## config.mk

```make
export PLATFORM = asap7
export DESIGN_NAME = operand_load_arbiter
export DESIGN_NICKNAME = d
export VERILOG_FILES = /design/src/rtl/operand_ctrl_pkg.sv /design/src/rtl/rr_arbiter.sv /design/src/rtl/operand_load_arbiter.sv
export SDC_FILE = /design/constraint.sdc
export NUM_CORES = 1
export LEC_CHECK = 0
export BUFFER_PORTS_ARGS = -buffer_cell BUFx4_ASAP7_75t_R
export CAP_MARGIN = 20
export CORE_MARGIN = 1
export CORE_UTILIZATION = 40
export CORNER = TC
export CTS_CLUSTER_SIZE = 12
export DETAILED_ROUTE_END_ITERATION = 6
export GPL_TIMING_DRIVEN = 0
export PLACE_DENSITY = 0.61
export SYNTH_ARGS = -nofsm -noshare
export SYNTH_HDL_FRONTEND = slang
export SYNTH_SLANG_ARGS = --single-unit
```

## constraint.sdc

```tcl
# times in ps, capacitances in fF
create_clock -name clk -period 407 [get_ports clk]
set_input_delay 81.4 -clock clk [delete_from_list [all_inputs] [get_ports clk]]
set_output_delay 81.4 -clock clk [all_outputs]
set_load 1 [all_outputs]
```

## src/rtl/operand_ctrl_pkg.sv

```systemverilog
// Shared types for the operand load arbiter.
//   arb_state_t : drain FSM states (RUN, DRAIN, HALTED)
//   target_e    : load target selector (TGT_A = regA, TGT_B = regB)
//   REQ_ID_W    : width of a requester id for n requesters
package operand_ctrl_pkg;

  typedef enum logic [1:0] {
    RUN    = 2'd0,
    DRAIN  = 2'd1,
    HALTED = 2'd2
  } arb_state_t;

  typedef enum logic {
    TGT_A = 1'b0,
    TGT_B = 1'b1
  } target_e;

  function automatic int REQ_ID_W(input int n);
    return (n > 1) ? $clog2(n) : 1;
  endfunction

endpackage

```

## src/rtl/rr_arbiter.sv

```systemverilog
// Round-robin arbiter, purely combinational.
//   req    : request vector (N bits)
//   ptr    : highest-priority index this cycle
//   gnt    : one-hot grant (all zero when nothing requests)
//   gnt_id : binary index of the granted requester
//   any    : at least one request present
module rr_arbiter
  import operand_ctrl_pkg::*;
#(
  parameter int N    = 4,
  parameter int ID_W = REQ_ID_W(N)
) (
  input  logic [N-1:0]    req,
  input  logic [ID_W-1:0] ptr,
  output logic [N-1:0]    gnt,
  output logic [ID_W-1:0] gnt_id,
  output logic            any
);

  logic [N-1:0] masked;
  logic         found;

  // Two-pass search: first the requests at or above ptr, then wrap to the
  // lowest request overall.
  always_comb begin
    masked = '0;
    for (int i = 0; i < N; i++) begin
      masked[i] = req[i] && (i >= int'(ptr));
    end

    found  = 1'b0;
    gnt_id = '0;
    for (int i = 0; i < N; i++) begin
      if (!found && masked[i]) begin
        found  = 1'b1;
        gnt_id = ID_W'(i);
      end
    end
    for (int i = 0; i < N; i++) begin
      if (!found && req[i]) begin
        found  = 1'b1;
        gnt_id = ID_W'(i);
      end
    end

    any = |req;
    gnt = any ? ({{(N-1){1'b0}}, 1'b1} << gnt_id) : '0;
  end

endmodule

```

## src/rtl/operand_load_arbiter.sv

```systemverilog
// Operand load arbiter: shares the load ports of regA and regB among
// NUM_REQ requesters with one round-robin arbiter per target, tracks every
// issued load through the register pipeline and pulses a per-target done
// with the requester id once the register output shows the data. A drain
// FSM blocks new grants and reports when both pipelines are empty.
//   clk, reset_n              : clock, async active-low reset
//   req_valid/sel_b/data      : per-requester request, target, operand
//   req_ready                 : per-requester grant (combinational)
//   drain_req / drained       : drain request level / halted indication
//   load_a/b, data_in_a/b     : registered load ports to regA / regB
//   done_a/b_valid, _id       : completion pulse and requester id
module operand_load_arbiter
  import operand_ctrl_pkg::*;
#(
  parameter int DATA_WIDTH = 32,
  parameter int NUM_REQ    = 4,
  parameter int LATENCY    = 2
) (
  input  logic                          clk,
  input  logic                          reset_n,
  input  logic [NUM_REQ-1:0]            req_valid,
  input  logic [NUM_REQ-1:0]            req_sel_b,
  input  logic [NUM_REQ*DATA_WIDTH-1:0] req_data,
  output logic [NUM_REQ-1:0]            req_ready,
  input  logic                          drain_req,
  output logic                          drained,
  output logic                          load_a,
  output logic [DATA_WIDTH-1:0]         data_in_a,
  output logic                          load_b,
  output logic [DATA_WIDTH-1:0]         data_in_b,
  output logic                          done_a_valid,
  output logic [$clog2(NUM_REQ)-1:0]    done_a_id,
  output logic                          done_b_valid,
  output logic [$clog2(NUM_REQ)-1:0]    done_b_id
);

  localparam int ID_W = REQ_ID_W(NUM_REQ);

  arb_state_t state;

  logic [ID_W-1:0]       ptr_a, ptr_b;
  logic [NUM_REQ-1:0]    cand_a, cand_b;
  logic [NUM_REQ-1:0]    gnt_a, gnt_b;
  logic [ID_W-1:0]       gnt_id_a, gnt_id_b;
  logic                  any_a, any_b;
  logic                  grant_en;
  logic                  hs_a, hs_b;
  logic [DATA_WIDTH-1:0] gnt_data_a, gnt_data_b;
  logic                  in_flight;

  // Per-target valid/id shift pipes. Stage 0 coincides with the load port,
  // stage LATENCY is the cycle the register output shows the data.
  logic [LATENCY:0]      vld_a, vld_b;
  logic [ID_W-1:0]       id_a [LATENCY:0];
  logic [ID_W-1:0]       id_b [LATENCY:0];

  function automatic logic [ID_W-1:0] next_ptr(input logic [ID_W-1:0] id);
    if (int'(id) == NUM_REQ - 1) return '0;
    else                         return id + 1'b1;
  endfunction

  assign cand_a = req_valid & ~req_sel_b;
  assign cand_b = req_valid &  req_sel_b;

  rr_arbiter #(.N(NUM_REQ), .ID_W(ID_W)) u_arb_a (
    .req    (cand_a),
    .ptr    (ptr_a),
    .gnt    (gnt_a),
    .gnt_id (gnt_id_a),
    .any    (any_a)
  );

  rr_arbiter #(.N(NUM_REQ), .ID_W(ID_W)) u_arb_b (
    .req    (cand_b),
    .ptr    (ptr_b),
    .gnt    (gnt_b),
    .gnt_id (gnt_id_b),
    .any    (any_b)
  );

  // drain_req kills grants in the same cycle it rises; reset_n gating keeps
  // req_ready low while reset is held.
  assign grant_en  = reset_n && (state == RUN) && !drain_req;
  assign req_ready = (gnt_a | gnt_b) & {NUM_REQ{grant_en}};
  assign hs_a      = grant_en && any_a;
  assign hs_b      = grant_en && any_b;

  assign gnt_data_a = req_data[int'(gnt_id_a)*DATA_WIDTH +: DATA_WIDTH];
  assign gnt_data_b = req_data[int'(gnt_id_b)*DATA_WIDTH +: DATA_WIDTH];

  // Anything in stages below the done stage will still produce a done after
  // this edge; the done stage itself is allowed so drained follows the last
  // done by exactly one cycle.
  assign in_flight = (|vld_a[LATENCY-1:0]) || (|vld_b[LATENCY-1:0]);

  // ---- issue stage: pointers and load data registers ----
  always_ff @(posedge clk or negedge reset_n) begin
    if (!reset_n) begin
      ptr_a     <= '0;
      ptr_b     <= '0;
      data_in_a <= '0;
      data_in_b <= '0;
    end else begin
      if (hs_a) begin
        ptr_a     <= next_ptr(gnt_id_a);
        data_in_a <= gnt_data_a;
      end
      if (hs_b) begin
        ptr_b     <= next_ptr(gnt_id_b);
        data_in_b <= gnt_data_b;
      end
    end
  end

  // ---- completion pipes ----
  always_ff @(posedge clk or negedge reset_n) begin
    if (!reset_n) begin
      vld_a <= '0;
      vld_b <= '0;
      for (int k = 0; k <= LATENCY; k++) begin
        id_a[k] <= '0;
        id_b[k] <= '0;
      end
    end else begin
      vld_a   <= {vld_a[LATENCY-1:0], hs_a};
      vld_b   <= {vld_b[LATENCY-1:0], hs_b};
      id_a[0] <= gnt_id_a;
      id_b[0] <= gnt_id_b;
      for (int k = 1; k <= LATENCY; k++) begin
        id_a[k] <= id_a[k-1];
        id_b[k] <= id_b[k-1];
      end
    end
  end

  assign load_a       = vld_a[0];
  assign load_b       = vld_b[0];
  assign done_a_valid = vld_a[LATENCY];
  assign done_b_valid = vld_b[LATENCY];
  assign done_a_id    = id_a[LATENCY];
  assign done_b_id    = id_b[LATENCY];

  // ---- drain FSM ----
  always_ff @(posedge clk or negedge reset_n) begin
    if (!reset_n) begin
      state <= RUN;
    end else begin
      case (state)
        RUN:     if (drain_req) state <= DRAIN;
        DRAIN: begin
          if (!drain_req)      state <= RUN;
          else if (!in_flight) state <= HALTED;
        end
        HALTED:  if (!drain_req) state <= RUN;
        default: state <= RUN;
      endcase
    end
  end

  assign drained = (state == HALTED);

endmodule

```

# Word-level counts from Yosys, hierarchy flattened
# Cells that the tools add are included.
[totals]
input_bits = 139
output_inout_bits = 77
ff_bits = 88
[classes]
order_cmp = 6
n_eq_ne = 7
n_mux = 37
shift = 4
reduce_logical = 46
addsub = 2
bitwise_logic = 5
[ops]
columns = ["op", "count"]
rows = [
  ["variable part select 128 x 8 -> 32 bit", 2],
  ["2-to-1 mux 2 bit", 18],
  ["logical AND 1 bit", 24],
  ["2-to-1 mux 1 bit", 16],
  ["zero test 1 bit", 15],
  ["AND 4 bit", 3],
  [">= comparator 1 x 2 -> 1 bit (first input constant)", 4],
  ["2-to-1 mux 4 bit", 2],
  ["OR reduction 4 bit", 2],
  ["<< shifter 1 x 2 -> 4 bit (first input constant)", 2],
  ["equality test 2 x 1 -> 1 bit (second input constant)", 3],
  ["case mux 2 bit (3 select lines)", 1],
  ["adder 2 x 1 -> 2 bit (second input constant)", 2],
  [">= comparator 2 bit (first input constant)", 2],
  ["inequality test 2 bit (second input constant)", 2],
  ["inverter 4 bit", 1],
  ["OR 4 bit", 1],
  ["OR reduction 2 bit", 2],
  ["inequality test 3 bit (second input constant)", 1],
  ["AND reduction 3 bit", 1],
  ["equality test 2 bit (second input constant)", 1],
  ["zero test 2 bit", 1],
  ["logical OR 1 bit", 1],
]

# Logic depth before layout (Yosys ltp)
# Gate-level depths: netlist of run 1.
[depth]
word_depth = 29
depth_mapped = 9

# By module
# Synthesis of run 1 repeated with hierarchy kept, for this count alone.
[hier_totals]
hier_cells = 785
hier_area_um2 = 94.566
[modules_own_cells]
columns = ["mod", "area_each_um2", "cells_per_inst", "n_inst", "seq_area_each_um2"]
rows = [
  ["operand_load_arbiter", 88.588, 725, 1, 33.359],
  ["rr_arbiter", 2.989, 30, 2, 0.000],
]

# Least setup slack after synthesis of run 1
# Ideal clock, no wire load.
[synth_timing]
path_type = "input to output"
startpoint = "input port req_valid[0]"
endpoint = "output port req_ready[2]"
arrival_ps = 304.8
stages = 8
required_time_ps = 325.6
path_slack_ps = 20.8
path_cell_list = "INVx1 OA33x2 BUFx3 OA211x2 NOR2x2 BUFx3 AO22x1 AND2x2"
[synth_between]
elab_chain_len = 28
word_cells_on_any_way = 68
[synth_lines]
columns = ["item", "line_no", "text"]
rows = [
  ["start: declaration", "operand_load_arbiter.sv:21", "input logic [NUM_REQ-1:0] req_valid,"],
  ["AND 4 bit (on tied branches)", "operand_load_arbiter.sv:62, operand_load_arbiter.sv:63", ""],
  ["logical AND 1 bit", "rr_arbiter.sv:28", "masked[i] = req[i] && (i >= int'(ptr));"],
  ["2-to-1 mux 1 bit", "rr_arbiter.sv:34", "if (!found && masked[i]) begin"],
  ["zero test 1 bit", "rr_arbiter.sv:34", ""],
  ["logical AND 1 bit", "rr_arbiter.sv:34", ""],
  ["2-to-1 mux 1 bit", "rr_arbiter.sv:34", ""],
  ["zero test 1 bit", "rr_arbiter.sv:34", ""],
  ["logical AND 1 bit", "rr_arbiter.sv:34", ""],
  ["(+12 left out)", "--", ""],
  ["2-to-1 mux 1 bit", "rr_arbiter.sv:40", "if (!found && req[i]) begin"],
  ["zero test 1 bit", "rr_arbiter.sv:40", ""],
  ["logical AND 1 bit", "rr_arbiter.sv:40", ""],
  ["2-to-1 mux 2 bit", "rr_arbiter.sv:40", ""],
  ["<< shifter 1 x 2 -> 4 bit", "rr_arbiter.sv:47", "gnt = any ? ({{(N-1){1'b0}}, 1'b1} << gnt_id) : '0;"],
  ["2-to-1 mux 4 bit", "rr_arbiter.sv:47", ""],
  ["OR 4 bit (*)", "operand_load_arbiter.sv:84", "assign req_ready = (gnt_a | gnt_b) & {NUM_REQ{grant_en}};"],
  ["AND 4 bit (*)", "operand_load_arbiter.sv:84", ""],
  ["end: declaration", "operand_load_arbiter.sv:24", "output logic [NUM_REQ-1:0] req_ready,"],
]
# Every way passes the cells marked *; elsewhere a longest branch is shown, timed or not.

# Worst setup path after layout of run 1
[layout_timing]
startpoint = "register ptr_a[1]"
endpoint = "output port req_ready[1]"
[layout_between]
elab_chain_len = 28
word_cells_on_any_way = 38
[layout_lines]
columns = ["item", "line_no", "text"]
rows = [
  ["start: declaration", "operand_load_arbiter.sv:41", "logic [ID_W-1:0] ptr_a, ptr_b;"],
  ["start signal: assignment", "operand_load_arbiter.sv:105", "ptr_a <= next_ptr(gnt_id_a);"],
  [">= comparator 1 x 2 -> 1 bit", "rr_arbiter.sv:28", ""],
  ["logical AND 1 bit", "rr_arbiter.sv:28", ""],
  ["2-to-1 mux 1 bit", "rr_arbiter.sv:34", ""],
  ["zero test 1 bit", "rr_arbiter.sv:34", ""],
  ["logical AND 1 bit", "rr_arbiter.sv:34", ""],
  ["2-to-1 mux 1 bit", "rr_arbiter.sv:34", ""],
  ["zero test 1 bit", "rr_arbiter.sv:34", ""],
  ["logical AND 1 bit", "rr_arbiter.sv:34", ""],
  ["(+13 left out)", "--", ""],
  ["zero test 1 bit", "rr_arbiter.sv:40", ""],
  ["logical AND 1 bit", "rr_arbiter.sv:40", ""],
  ["2-to-1 mux 2 bit (*)", "rr_arbiter.sv:40", ""],
  ["via gnt_id_a[0]", "operand_load_arbiter.sv:44", "logic [ID_W-1:0] gnt_id_a, gnt_id_b;"],
  ["<< shifter 1 x 2 -> 4 bit (*)", "rr_arbiter.sv:47", ""],
  ["2-to-1 mux 4 bit (*)", "rr_arbiter.sv:47", ""],
  ["OR 4 bit (*)", "operand_load_arbiter.sv:84", ""],
  ["AND 4 bit (*)", "operand_load_arbiter.sv:84", ""],
]
# The timed path passes the listed nets; every way through them passes the cells marked *.

==> impl_results.md, run 1 <==
- Outcome: finished with violations
- Failing checks: negative setup slack
- FF-to-FF setup slack: 36 ps
- Worst path required time: 326 ps
- Power Density: 11,070 nW/um^2
- Max Slew Vio Count: 0
- Clock Skew: roughly 4.8 ps
- Setup CP Type: register to output pin
- First-pass GRT wire length: 5564 um
- Placed Cells: 1,387
- Grt ovf: 0
- Pin count of the biggest net entering global routing: 90
- # DRC: 0
- Max_cap viols: 0
- N_diodes: 0
- Crit Reg-Reg Startpoint: ptr_a[1]
- Die Span Y: 18.86 um
- Worst Setup SP: ptr_a[1]
- Design Area, Final: roughly 150 sq um
- Final Util: 52.75%
- Synth-to-Final Area Change: 30.38%
- Setup crit end kind: output pin
- CTS Buf Count: 9
- Setup ws final: -47.01 ps
- Fin cells: 1,432
- Post-synthesis cell type count: 36
- Final ANT Viol Nets: 0
- Root buf cell: BUFx4
- Min cycle time layout: around 450 ps
- DRT iter0 DRCs: roughly 240
- GRT Total Usage: between 10% and 20%
- Reg2reg end: data_in_a[1]
- Core Box Area: ~280 sq um
- Initial Util: 40.46%
- DP HPWL: 2835 um
- Async SR Flop Fraction: 100.0%
- Cell mode on critical path: BUFx6f
- Die Area: 355.8 sq um
- Top cell type's share of synthesized area: approximately 29%
- Vias after detailed routing: 11,010
- CTS H-tree depth: 3
- Worst hold slack: a little over 20 ps
- GP Congestion: 0.5963
- Final setup viols: 4
- CP cell instances: BUFx3 > NAND2x1 > OA33x2 > OA211x2 > NOR2x2 > BUFx6f > INVx3 > AO22x1 > AND2x2 > BUFx6f
- Unrepaired setup endpoints after global routing: yes
- Slowest cell delay on critical path: approximately 72 ps
- Cts hold-fix bufs: 0
- Number of global-route vias before repair: 9,966
- Syn_area_per_cell: 0.1184 sq um
- Largest fanout on the critical path: 3
- Num Clock Sinks: 88
- Die width: around 19 um
- Clock Tree Buf Depth: 2
- Area leader, netlist: DFFASRHQNx1
- Share of cells above drive strength 1: 44.65%
- Row count: 62
- Worst-path clk slew: 30 ps
- Achievable Freq: 2203 MHz
- Post-Syn Instances: 961
- Largest cells by area after synthesis: DFFASRHQNx1, AO21x1, OA211x2, OA21x2, AOI221x1
- Slowest-stage cell, CP: DFFASRHQNx1
- Part of the cycle the worst path needs: 111.5%
- Nets: 1,442
- Arr. time, crit path: 373 ps
- Via density: 7.690
- Post-synth top flop: DFFASRHQNx1
- CTS tree: built
- R2R depth: 10
- Hold Crit Class: primary input to async pin
- Hold Vio Cnt, Final: 0
- Port bufs: 215
- Final wirelength: 3762 um
- Seq/Total Area, Yosys: 29.33%
- Post-DP Area: 143.1 sq um
- Drt first pass iters: 4
- #FFs+latches synth: 88
- CP startpoint kind: register
- Clk Latency, worst-skew pair: ~70 ps
- Fillcell total: around 1,700
- Leak: 0.1163 uW
- Ys Warns: 1
- Synthesized cell area: between 100 and 150 sq um
- Relative slew slack: 46.54%
- Slew @ Worst Pin: 171.1 ps
- Max IR drop VDD: around 0.0033 V
- Ports: around 220
- DR WL/cell: between 2 and 3 um
==> per-stage QoR <==
step	TNS, ps	worst slack [ps]	total power, uW
after floorplan	0	20.80	1119
after global placement	-4202	-94.05	1437
after detailed placement	-4112	-90.23	1439
after CTS	-150.0	-48.07	1624
after global routing	-179.6	-58.07	1701
final	-136.8	-47.01	1642
==> per-layer routing <==
metal  track usage (%)  up-vias  routed length [um]
M7                   0        -                   0
M6                   0        4                   0
M5               5.813        6                 242
M4               3.160      165                 420
M3               23.23      825                1682
M2               29.63     5967                1415
M1                   -     4045                   -
==> worst max-delay path by stage <==
stage,endpoint,cells after the start
5_1_grt,req_ready[1],10
4_1_cts,req_ready[1],10
2_1_floorplan,req_ready[2],8
3_5_place_dp,data_in_b[27],9
6_report,req_ready[1],10
3_3_place_gp,data_in_b[27],9
==> cell families (layout without fill, tap and decap cells) <==
family / after synthesis / count (layout) / share of synthesized area, %
compound gates: 346 / 346 / 35.10
simple gates: 293 / 293 / 23.36
buf+inv: 231 / 491 / 11.90
flops: 88 / 88 / 29.33
xor+xnor: 2 / 2 / 0.2820
other cells: 1 / 88 / 0.03846
==> area by class of cell <==
class	instances	area, sq um	area share [%]
flip-flops and latches	88	33.36	22.50
inverters	132	5.934	4.002
clock inverters	6	0.5249	0.3539
multi-input cells	641	67.11	45.26
well taps	124	3.616	2.438
clock buffers	10	1.094	0.7374
plain buffers	96	7.669	5.172
repair buffers	247	25.14	16.95
tie cells	88	3.849	2.596
==> synthesized netlist by cell type, drive strengths merged, types with 2 or more instances <==
library cell / number
OA21: 65
NOR2: 6
OAI21: 3
AOI221: 32
OR3: 67
DFFASRHQN: 88
AO22: 35
AOI211: 2
AND2: 42
XNOR2: 2
BUF: 99
NAND2: 41
AND3: 68
OR4: 32
OR2: 33
AND4: 2
INV: 132
AO21: 104
OA211: 67
AO32: 33
==> critical path: cells and delay by family, from the launching register on <==
kind / cells / cell delay, ps
flip-flops: 1 / 72
AND/OR/NAND/NOR: 3 / 50
buffers and inverters: 4 / 71
AO/OA/AOI/OAI: 3 / 108
==> registers in the layout (all words and copies together) (netlist names) <==
register / cells
data_in_a: 32
data_in_b: 32
id_a: 4
id_b: 4
vld_a: 3
vld_b: 3
done_a_id: 2
done_b_id: 2
ptr_a: 2
ptr_b: 2
state: 2
==> repair_timing <==
| action | 4_1_cts | 5_1_grt |
|---|---|---|
| gates resized for setup | 20 | 11 |
| pin swaps | 7 | 7 |
| setup buffers | 21 | 11 |
| endpoints found under the setup margin | 34 | 4 |
| gates cloned | 0 | 0 |
==> where the power goes <==
part           total (uW)  internal (uW)  switching, uW
registers             477            416           61.6
logic                1010            583            426
clock network         156           55.7            100
==> layout by cell type, fill, tap and decap left out, types with 3 or more instances in the layout <==
cell type	count
OR3x1	66
BUFx4	219
OA211x2	67
INVx1	126
AO22x1	34
INVx3	4
BUFx3	40
AND2x2	39
INVx2	3
AO32x1	33
NOR2x1	5
NAND2x1	39
AND3x1	67
AND2x4	3
OA21x2	65
BUFx6f	13
AOI221x1	32
INVx4	3
AO21x1	104
BUFx2	78
OAI21x1	3
OR4x1	32
OR2x2	33
DFFASRHQNx1	88
TIEHIx1	88
(Power assumes the default switching activity.)
==> inputs of run 2 (changes only) <==
Settings changed: PLACE_DENSITY 0.61 to 0.62, SYNTH_HIERARCHICAL set to 1, SYNTH_MINIMUM_KEEP_SIZE set to 0.
==> impl_results.md, run 2 <==
- #FFs+latches synth: between 80 and 90
- Setup TNS: 0 ps
- Root buf cell: BUFx4
- Setup CP Type: register to output pin
- Final setup viols: 0
- Part of the cycle the worst path needs: 95.59%
- Via density: just under 7
- Arr. time, crit path: 308 ps
- Vias after detailed routing: about 8,400
- Nets: 1,241
- Pin count of the biggest net entering global routing: 91
- Post-synthesis cell type count: 26
- Clock Skew: around 4.9 ps
- Num Clock Sinks: 88
- Post-Syn Instances: 785
- Commonest non-fill, non-tap cell in the layout: BUFx4
- Final ANT Viol Nets: 0
- Clk Latency, worst-skew pair: 68 ps
- Area of the multi-input gates: 47.36 sq um
- Seq/Total Area, Yosys: around a third
- Worst-path clk slew: about 34 ps
- Area leader, netlist: DFFASRHQNx1
- Top cell type's share of synthesized area: 35.28%
- Min cycle time layout: 389.1 ps
- Count leader, synth: INVx1
- Row count: 56
- GRT Total Usage: 10.96%
- Outcome: completed
- Share of cells above drive strength 1: 42.82%
- Power, Total: 1317 uW
- CP startpoint kind: register
- Clock Tree Buf Depth: 2
- GP Congestion: roughly 0.56
- CTS Buf Count: 9
- Synthesized cell area: between 90 and 100 sq um
- Die Span Y: 17.38 um
- Post-DP Area: 123.6 sq um
- Setup ws final: 17.94 ps
- Crit Reg-Reg Startpoint: ptr_a[1]
- Max IR drop VDD: 0.003269 V
- Port bufs: between 200 and 250
- Biggest regs: data_in_a x32, data_in_b x32
- Synth top cells by count: INVx1, OA211x2, NAND2x1
- Max Slew Vio Count: 0
- Synth-to-Final Area Change: 33.53%
- Grt ovf: 0
- Unrepaired setup endpoints after global routing: no
- Number of global-route vias before repair: 7,770
- CTS tree: built
- Fillcell total: 1,396
- Drt first pass iters: 4
- Leak: ~0.097 uW
- Largest cells by area after synthesis: DFFASRHQNx1, OA211x2, NAND2x1, OAI21x1, INVx1
- Hold Vio Cnt, Final: 0
- Register area: 33.36 sq um
- Async SR Flop Fraction: between 90% and 100%
- CTS H-tree depth: 3
- Wl on M2: 1054 um
- DR WL M4: 307 um
- Largest fanout on the critical path: 7
- Wire length on M3: roughly 1300 um
- Worst Setup SP: ptr_a[1]
- Slew @ Worst Pin: 246.1 ps
- Ports: 216
- Setup crit end kind: output pin
- # DRC: 0
- Most frequent cells in the layout: BUFx4, INVx1, OA211x2, NAND2x1
- Relative slew slack: 23.10%
- First-pass GRT wire length: 4170 um
- Power Density: 10,430 nW/um^2
- Worst path required time: 326 ps
- Hold Crit Class: primary input to async pin
- Ys Warns: 34
- Core Box Area: 231.9 sq um
- Initial Util: 40.78%
- DRT iter0 DRCs: 179
- Top routing layer used: M5
- Die Area: ~300 sq um
- Design Area, Final: roughly 130 sq um
- Post-synth top flop: DFFASRHQNx1
- Cts hold-fix bufs: 0
- Syn_area_per_cell: 0.1205 sq um
- DR WL/cell: 2.255 um
- Achievable Freq: 2570 MHz
- DP HPWL: 2090 um
- Max_cap viols: 0
- Final wirelength: around 2700 um
- N_diodes: 0
- Final Util: 54.46%
- Die width: 17.38 um
- Place WS: -29.88 ps
## run 2: changes by cell type after synthesis, sizes merged, moves of 33 or more
cell   previous run  this run
NAND2            41       132
AO22             35         2
OA21             65        14
OA211            67       137
OR2              33         0
INV             132       180
BUF              99        58
OAI21             3        64
AND3             68         0
AO32             33         0
AO21            104         7
## run 2: cell type report
class / instances / area share (%)
Buffer: 58 / 4.549
Clock inverter: 7 / 1.108
Timing Repair Buffer: 219 / 17.67
Inverter: 180 / 6.397
Clock buffer: 9 / 0.7274
Tap cell: 112 / 2.586
Sequential cell: 88 / 26.42
Multi-Input combinational cell: 458 / 37.50
Tie cell: 88 / 3.048
## run 2: repair_timing
action	4_1_cts	5_1_grt
setup buffers	0	4
setup endpoints to repair	0	48
gates resized for setup	0	3
## run 2: final timing paths
check	to	slack, ps	depth (start not counted)
min reg2reg	done_a_id[1]	41	1
min	data_in_a[18]	16	1
max reg2reg	data_in_a[21]	20	9
max	req_ready[2]	18	6
min in group clk	state[0]	41	3
max in group asynchronous	vld_b[1]	309	1
## run 2: routing by layer
metal	GRT usage, %	vias up
M7	0	-
M6	0	0
M5	3.799	0
M4	3.736	124
M3	20.82	593
M2	25.56	4510
M1	-	3130
## run 2: logic make-up after synthesis
kind of cell	count (synthesis)	share of synthesized area, %
xor+xnor	2	0.3392
simple gates	224	20.84
other cells	1	0.04625
buf+inv	238	14.60
flops	88	35.28
compound gates	232	28.89
## run 2: power by group
group          total (uW)  switching [uW]  internal (uW)
sequential            460            78.9            381
clock                 159             107           52.2
combinational         698             313            385
total                1320             499            818
## run 2: worst max-delay path, stage by stage (launching register included)
cell         delay (ps)
DFFASRHQNx1          69
INVx1                37
INVx3                19
OA211x2              41
OA31x2               25
OA21x2               24
BUFx4                25
## run 2: through the flow
stage / instances / hold slack (ps)
after floorplan: 872 / 46.63
after global placement: 1199 / 46.76
after detailed placement: 1199 / 47.14
after CTS: 1215 / 38.56
after global routing: 1219 / 17.87
final: 1219 / 15.64
==> inputs of run 3 (changes only) <==
Settings changed: CORE_ASPECT_RATIO set to 2.
==> impl_results.md, run 3 (synthesis gave the netlist of run 2 again) <==
- N_diodes: 0
- Power, Total: 1354 uW
- Setup crit end kind: output pin
- Pin count of the biggest net entering global routing: 91
- Worst-path clk slew: 20 ps
- Nets: 1,238
- Setup CP Type: primary input to output pin
- R2R depth: 9
- Row count: 80
- Crit Reg-Reg Startpoint: ptr_b[1]
- Power Density: between 10,000 and 15,000 nW/um^2
- Die Span Y: 23.74 um
- Port bufs: approximately 220
- Arr. time, crit path: 307 ps
- FF-to-FF setup slack: 24 ps
- First-pass GRT wire length: 4195 um
- Grt ovf: 0
- Die Area: 305.6 sq um
- CTS tree: built
- Max IR drop VDD: 0.004674 V
- Clock Skew: 4.346 ps
- Vias after detailed routing: slightly above 8,000
- Largest fanout on the critical path: 90
- Leak: 0.09815 uW
- Hold Crit Start: id_a[1]
- GP Congestion: about 0.55
- CTS H-tree depth: 3
- Hold Crit Class: register to register
- Final ANT Viol Nets: 0
- Core Box Area: 233.3 sq um
- Biggest regs: data_in_a x32, data_in_b x32
- Design Area, Final: 128.2 sq um
- Relative slew slack: around a quarter
- Drt first pass iters: 4
- Commonest non-fill, non-tap cell in the layout: BUFx4
- Most frequent cells in the layout: BUFx4, INVx1, OA211x2, NAND2x1
- CTS Buf Count: 9
- Ports: 216
- Reg2reg end: data_in_b[17]
- Initial Util: 40.54%
- # DRC: 0
- Achievable Freq: between 2000 and 3000 MHz
- CP startpoint kind: primary input
- DR WL/cell: approximately 2.2 um
- Post-DP Area: between 100 and 150 sq um
- GRT Total Usage: 10.95%
- Synth-to-Final Area Change: 35.60%
- Fillcell total: 1,392
- Max Slew Vio Count: 0
- Root buf cell: BUFx8
- Setup ws final: 18.86 ps
- Final setup viols: 0
- DP HPWL: approximately 2100 um
- Clk Latency, worst-skew pair: 58 ps
- Slew @ Worst Pin: 238.4 ps
- Final wirelength: 2757 um
- Num Clock Sinks: 88
- Min cycle time layout: 388.1 ps
- Die width: 12.87 um
- Worst path required time: 326 ps
- Worst hold slack: between 40 and 50 ps
- Hold Vio Cnt, Final: 0
- Hold path depth: 1
- DRT iter0 DRCs: 182
- Part of the cycle the worst path needs: a little over nine tenths
- Number of global-route vias before repair: just under 8,000
- Hold EP: id_a[3]
- Share of cells above drive strength 1: 42.66%
- Clock Tree Buf Depth: 2
- Outcome: completed
- Max_cap viols: 0
- Unrepaired setup endpoints after global routing: no
- Place WS: -33.19 ps
- Via density: 6.502
-- run 3: cell types whose count changed in the layout (fill, tap and decap cells not counted) --
cell,delta
BUFx3,-3
CKINVDCx5p33,+2
INVx3,+1
INVx4,-1
CKINVDCx6p67,-1
BUFx4,-8
BUFx8,+9
BUFx5,-1
INVx5,-1
-- run 3: worst max-delay path by stage --
stage | startpoint | to | slack, ps | cells past startpoint
2_1_floorplan | req_sel_b[0] | data_in_a[21] | 51 | 10
3_3_place_gp | req_sel_b[1] | data_in_a[16] | -35 | 11
3_5_place_dp | req_sel_b[1] | data_in_a[13] | -33 | 11
4_1_cts | ptr_a[1] | data_in_a[24] | 9 | 9
5_1_grt | reset_n | req_ready[2] | 1 | 4
6_report | reset_n | req_ready[1] | 19 | 4
-- run 3: power by group --
part,switching (uW),internal (uW)
sequential,80.3,382
clock,110,86.9
combinational,312,383
total,502,852
-- run 3: per-layer routing --
| layer | up-vias | routed length [um] | GRT usage, % |
|---|---|---|---|
| M5 | 0 | 69 | 2.443 |
| M4 | 68 | 321 | 5.127 |
| M1 | 3124 | - | - |
| M2 | 4503 | 1051 | 24.50 |
| M3 | 523 | 1313 | 21.66 |
| M7 | - | 0 | 0 |
| M6 | 0 | 0 | 0 |
-- run 3: what timing repair did --
item / CTS / global route
hold buffers: 0 / 0
setup endpoints to repair: 0 / 55
setup buffers: 0 / 1
gates resized for setup: 0 / 1
-- run 3: cell type report --
cell class | instances | area [sq um] | area share, %
Sequential cell | 88 | 33.36 | 26.01
Tie cell | 88 | 3.849 | 3.002
Buffer | 58 | 5.745 | 4.480
Multi-Input combinational cell | 458 | 47.36 | 36.93
Inverter | 180 | 8.077 | 6.299
Clock inverter | 7 | 1.575 | 1.228
Clock buffer | 9 | 1.575 | 1.228
Timing Repair Buffer | 216 | 22.03 | 17.18
Tap cell | 160 | 4.666 | 3.638
-- run 3: stage by stage --
step           std cells  setup TNS [ps]  utilization (%)
6_report            1264               0            54.97
5_1_grt             1264               0            54.97
4_1_cts             1263               0            54.93
3_5_place_dp        1247           -1513            53.57
3_3_place_gp        1247           -1534            53.57
2_1_floorplan        872               0                -
-- run 3: critical path, cell delays in order --
cell and delay (ps):
BUFx4 84, AND4x1 60, OA21x2 27, BUFx4 23
